[config.mk]
export PLATFORM = asap7
export DESIGN_NAME = mem_walk_seq
export DESIGN_NICKNAME = d
export VERILOG_FILES = /design/src/rtl/mem_walk_seq.sv
export SDC_FILE = /design/constraint.sdc
export NUM_CORES = 1
export LEC_CHECK = 0
export BUFFER_PORTS_ARGS = -buffer_cell BUFx2_ASAP7_75t_R
export CAP_MARGIN = 20
export CORE_UTILIZATION = 56
export CORNER = TC
export CTS_CLUSTER_SIZE = 14
export DETAILED_ROUTE_END_ITERATION = 12
export PLACE_DENSITY = 0.92
export SYNTH_ARGS = -nofsm -noshare
export SYNTH_HDL_FRONTEND = slang
export SYNTH_SLANG_ARGS = --single-unit
[constraint.sdc]
# times in ps, capacitances in fF
create_clock -name i_CLK -period 290 [get_ports i_CLK]
set_input_delay 14.5 -clock i_CLK [delete_from_list [all_inputs] [get_ports i_CLK]]
set_output_delay 14.5 -clock i_CLK [all_outputs]
set_load 2 [all_outputs]
[src/rtl/mem_walk_seq.sv]
// Walking-bit memory test sequencer: one write pass, then one read/compare pass,
// reporting pass/fail and the first failing address with its expected/got data.
module mem_walk_seq #(
    parameter int p_WIDTH      = 8,
    parameter int p_ADDR_WIDTH = 4
) (
    input  logic                    i_CLK,
    input  logic                    i_RST_N,
    input  logic                    i_START,
    input  logic                    i_MODE,
    output logic [p_WIDTH-1:0]      o_DIN0,
    output logic [p_WIDTH-1:0]      o_DIN1,
    output logic                    o_SEL,
    output logic [p_ADDR_WIDTH-1:0] o_ADDR,
    output logic                    o_WE,
    output logic                    o_RE,
    input  logic [p_WIDTH-1:0]      i_RDATA,
    output logic                    o_BUSY,
    output logic                    o_DONE,
    output logic                    o_PASS,
    output logic [p_ADDR_WIDTH:0]   o_ERR_CNT,
    output logic [p_ADDR_WIDTH-1:0] o_ERR_ADDR,
    output logic [p_WIDTH-1:0]      o_ERR_EXP,
    output logic [p_WIDTH-1:0]      o_ERR_GOT,
    output logic [2:0]              o_STATE
);

    typedef enum logic [2:0] {
        S_IDLE  = 3'd0,
        S_WRITE = 3'd1,
        S_READ  = 3'd2,
        S_CHECK = 3'd3,
        S_DONE  = 3'd4
    } state_t;

    localparam logic [p_ADDR_WIDTH-1:0] LAST_ADDR = '1;
    localparam logic [p_WIDTH-1:0]      PAT_INIT  = p_WIDTH'(1);

    state_t                    state_q, state_d;
    logic                      start_go;
    logic [p_ADDR_WIDTH-1:0]   addr_q;
    logic [p_WIDTH-1:0]        pat_q;
    logic [p_WIDTH-1:0]        pat_rotl;
    logic                      sel_q;
    logic                      rd_vld_q;
    logic [p_WIDTH-1:0]        exp_data_q;
    logic [p_ADDR_WIDTH-1:0]   exp_addr_q;
    logic [p_ADDR_WIDTH:0]     err_cnt_q;
    logic [p_ADDR_WIDTH-1:0]   err_addr_q;
    logic [p_WIDTH-1:0]        err_exp_q;
    logic [p_WIDTH-1:0]        err_got_q;
    logic                      active;

    // Rotation gives P(a) = 1 << (a mod p_WIDTH) for any width/depth ratio.
    assign pat_rotl = {pat_q[p_WIDTH-2:0], pat_q[p_WIDTH-1]};

    always_ff @(posedge i_CLK or negedge i_RST_N) begin
        if (!i_RST_N) begin
            state_q <= S_IDLE;
        end else begin
            state_q <= state_d;
        end
    end

    always_comb begin
        state_d  = state_q;
        start_go = 1'b0;
        case (state_q)
            S_IDLE, S_DONE: begin
                if (i_START) begin
                    state_d  = S_WRITE;
                    start_go = 1'b1;
                end
            end
            S_WRITE: if (addr_q == LAST_ADDR) state_d = S_READ;
            S_READ:  if (addr_q == LAST_ADDR) state_d = S_CHECK;
            S_CHECK: state_d = S_DONE;
            default: state_d = S_IDLE;
        endcase
    end

    always_ff @(posedge i_CLK or negedge i_RST_N) begin
        if (!i_RST_N) begin
            addr_q     <= '0;
            pat_q      <= '0;
            sel_q      <= 1'b0;
            rd_vld_q   <= 1'b0;
            exp_data_q <= '0;
            exp_addr_q <= '0;
            err_cnt_q  <= '0;
            err_addr_q <= '0;
            err_exp_q  <= '0;
            err_got_q  <= '0;
        end else if (start_go) begin
            addr_q     <= '0;
            pat_q      <= PAT_INIT;
            sel_q      <= i_MODE;
            rd_vld_q   <= 1'b0;
            err_cnt_q  <= '0;
            err_addr_q <= '0;
            err_exp_q  <= '0;
            err_got_q  <= '0;
        end else begin
            if (state_q == S_WRITE || state_q == S_READ) begin
                addr_q <= addr_q + 1'b1;
                pat_q  <= (addr_q == LAST_ADDR) ? PAT_INIT : pat_rotl;
            end
            // Expected data travels one cycle behind the read to meet i_RDATA.
            rd_vld_q   <= (state_q == S_READ);
            exp_data_q <= sel_q ? ~pat_q : pat_q;
            exp_addr_q <= addr_q;
            if (rd_vld_q && (i_RDATA != exp_data_q)) begin
                err_cnt_q <= err_cnt_q + 1'b1;
                if (err_cnt_q == '0) begin
                    err_addr_q <= exp_addr_q;
                    err_exp_q  <= exp_data_q;
                    err_got_q  <= i_RDATA;
                end
            end
        end
    end

    assign active     = (state_q == S_WRITE) || (state_q == S_READ);
    assign o_WE       = (state_q == S_WRITE);
    assign o_RE       = (state_q == S_READ);
    assign o_ADDR     = active ? addr_q : '0;
    assign o_DIN0     = active ? pat_q : '0;
    assign o_DIN1     = active ? ~pat_q : '0;
    assign o_SEL      = sel_q;
    assign o_BUSY     = active || (state_q == S_CHECK);
    assign o_DONE     = (state_q == S_DONE);
    assign o_PASS     = (state_q == S_DONE) && (err_cnt_q == '0);
    assign o_ERR_CNT  = err_cnt_q;
    assign o_ERR_ADDR = err_addr_q;
    assign o_ERR_EXP  = err_exp_q;
    assign o_ERR_GOT  = err_got_q;
    assign o_STATE    = state_q;

endmodule

==> results.json <==
{
  "status": "complete, but fails checks",
  "failed_checks": "hold timing",
  "max_slew.worst_pin.slew_ps": 237,
  "fillers": 340,
  "cts_tree": "built",
  "wl_um": 859,
  "dr.pass1.iters": 3,
  "max_freq_mhz": 3590,
  "placement.io_buffers": 65,
  "synthCells": 279,
  "grt_pass1_wl_um": 1370,
  "placed_cell_area_sq_um": 50.7,
  "syn_to_final_growth_pct": 25.4,
  "grt_max_degree": 55,
  "multi_input_area_sq_um": 18.8,
  "end_kind": "output port",
  "cts-buffers-inserted": 5,
  "rsz0062_at_grt": "false",
  "leakagePower_nw": 37.6,
  "finalSetupTns_ps": 0,
  "insertion_delay_ps": 57,
  "setup_viol": 0,
  "ctsRootBufferMaster": "BUFx2",
  "regArea_sq_um": 20.5,
  "synthAdderAreaFrac_pct": 0,
  "crit_required_ps": 276,
  "maxSlewHeadroom_pct": 25.9,
  "final_cell_mix": "86 x BUFx2, 54 x DFFASRHQNx1, 54 x TIEHIx1, 31 x INVx1, 31 x NOR2x1",
  "hold_class": "primary input to asynchronous set/reset pin",
  "syn_area_sq_um": 42.2,
  "drive_above_1_share_pct": 31.8,
  "fin_skew_ps": 6.49,
  "fp-row-count": 31,
  "synth_area_per_cell_sq_um": 0.151,
  "whs_ps": -3.62,
  "start_kind": "register",
  "grt_pass1_vias": 2861,
  "crit_start": "o_ERR_CNT[4]",
  "cap_viol_max_count": 0,
  "start_util_pct": 58.3,
  "die-area_sq_um": 114,
  "dpl.hpwl_um": 616,
  "finalCriticalPeriod_ps": 279,
  "ant_nets": 0,
  "htreeDepth": 2,
  "num_vias": 3028,
  "ys_warn_count": 1,
  "cts.sinks": 54,
  "yosysUniqueCellTypes": 27,
  "die_x_um": 10.7,
  "reg2reg_from": "exp_data_q[7]",
  "arrival_ps": 264,
  "ys_ff_latch": 54,
  "ir_worst_vdd_uv": 5550,
  "critPathKind": "register to output port",
  "drc": 0,
  "synth_xor_xnor_area_share_pct": 7.88,
  "synth_comb_area_leader": "simple AND/OR/NAND/NOR gates",
  "hold_viol": 8,
  "maxSlewViolCount": 0,
  "power_density_mw_per_mm2": 20200,
  "grt.overflow.total": 0,
  "dieHeight_um": 10.7,
  "synth_compound_area_share_pct": 15.9,
  "clockBufferDepth": 2,
  "finalInstanceArea_sq_um": 52.9,
  "grt_use_total_pct": 9.35,
  "viasPerCell": 6.35,
  "synth_simple_gate_area_share_pct": 20.6,
  "wl_m2_um": 286,
  "critPathMaxFanout": 8,
  "antennaDiodeCount": 0,
  "dr_wl_m4_um": 105,
  "clk_pin_slew_ps": 45,
  "coreArea_sq_um": 72.3,
  "io_pins": 66,
  "wl_per_cell_um": 1.80,
  "ys_seq_area_share_pct": 48.5,
  "place_congestion": 0.576,
  "post-route-period-util_pct": 96.2,
  "first_iter_violations": 24,
  "final_common_cell": "BUFx2",
  "wl_m3_um": 447,
  "nNetsFinal": 426
}
-- cells by family after synthesis --
| group | Yosys count |
|---|---|
| AO/OA/AOI/OAI | 56 |
| AND/OR/NAND/NOR | 97 |
| XOR/XNOR | 20 |
| flip-flops | 54 |
| buffers and inverters | 51 |
| other | 1 |
-- Yosys cell counts --
cell type,number,area (sq um)
OR4x1,1,0.102
OAI22x1,7,1.02
NAND2x1,8,0.700
AO21x1,25,2.19
AND5x1,1,0.117
AND3x1,30,2.62
AND2x2,12,1.05
INVx1,31,1.36
AO32x1,1,0.117
OR3x1,2,0.175
BUFx3,3,0.262
TIEHIx1,1,0.0437
AOI211x1,12,2.10
BUFx6f,1,0.146
BUFx4f,1,0.117
DFFASRHQNx1,54,20.5
XOR2x2,10,1.60
OA21x2,1,0.102
AND4x1,11,1.12
AOI21x1,6,0.700
NOR2x1,31,2.71
OA211x2,2,0.233
OAI21x1,2,0.233
OR2x2,1,0.0875
XNOR2x2,2,0.321
XOR2x1,8,1.40
BUFx2,15,1.09
-- stage by stage --
| step | cells | power, mW | utilization (%) | hold slack, ps | setup slack [ps] |
|---|---|---|---|---|---|
| 2_1_floorplan | 332 | 0.806 | - | -6.66 | 35.4 |
| 3_3_place_gp | 452 | 0.937 | 70.1 | 50.3 | 30.9 |
| 3_5_place_dp | 452 | 0.951 | 70.1 | 51.2 | 21.7 |
| 4_1_cts | 473 | 1.07 | 72.7 | 0.394 | 8.02 |
| 5_1_grt | 477 | 1.11 | 73.1 | 0.0788 | 0.567 |
| 6_report | 477 | 1.07 | 73.1 | -3.62 | 11.1 |
-- sequential cells by signal, summed over array words and instances, names as in the netlist --
name	count
exp_data_q	8
o_ERR_EXP	8
o_ERR_GOT	8
pat_q	8
o_ERR_CNT	5
addr_q	4
exp_addr_q	4
o_ERR_ADDR	4
o_STATE	3
o_SEL	1
rd_vld_q	1
-- report_power, final --
group / switching [mW] / leakage (nW) / internal, mW
Sequential: 0.100 / 8.49 / 0.293
Clock: 0.0661 / 0.955 / 0.0470
Combinational: 0.272 / 28.2 / 0.292
-- cell type report --
cell class                 instances  area share, %
multi-input combinational        173           35.5
clock buffer                       8           1.54
tap                               62           3.42
sequential                        54           38.7
inverter                          31           2.56
timing repair buffer              95           13.8
tie                               54           4.47
-- final timing paths --
kind,end,cells after the start,slack (ps)
setup / recovery,o_PASS,3,11
min in group i_CLK,o_ERR_GOT[7],4,2
hold / removal,o_ERR_CNT[3],1,-4
hold reg to reg,o_ERR_ADDR[3],1,62
max in group asynchronous,exp_data_q[5],1,243
setup reg to reg,o_ERR_CNT[0],6,13
-- critical path: stages, from the launching register on --
cell	delay [ps]
DFFASRHQNx1	79
AND5x1	73
AND2x2	33
BUFx2	21
-- per-layer routing --
layer | global-route usage, % | up-vias | part of all wire (%)
M4 | 3.86 | 23 | 12
M7 | 0 | - | 0
M2 | 21.1 | 1664 | 33
M1 | - | 1130 | -
M5 | 1.76 | 0 | 2.2
M6 | 0 | 0 | 0
M3 | 19.1 | 211 | 52
-- timing repair --
action	in CTS	in global routing
setup buffers	2	0
resized for setup	2	1
hold buffers	11	4
hold endpoints to repair	11	4
cloned	0	0
setup endpoints to repair	8	7
(Power assumes the default switching activity.)
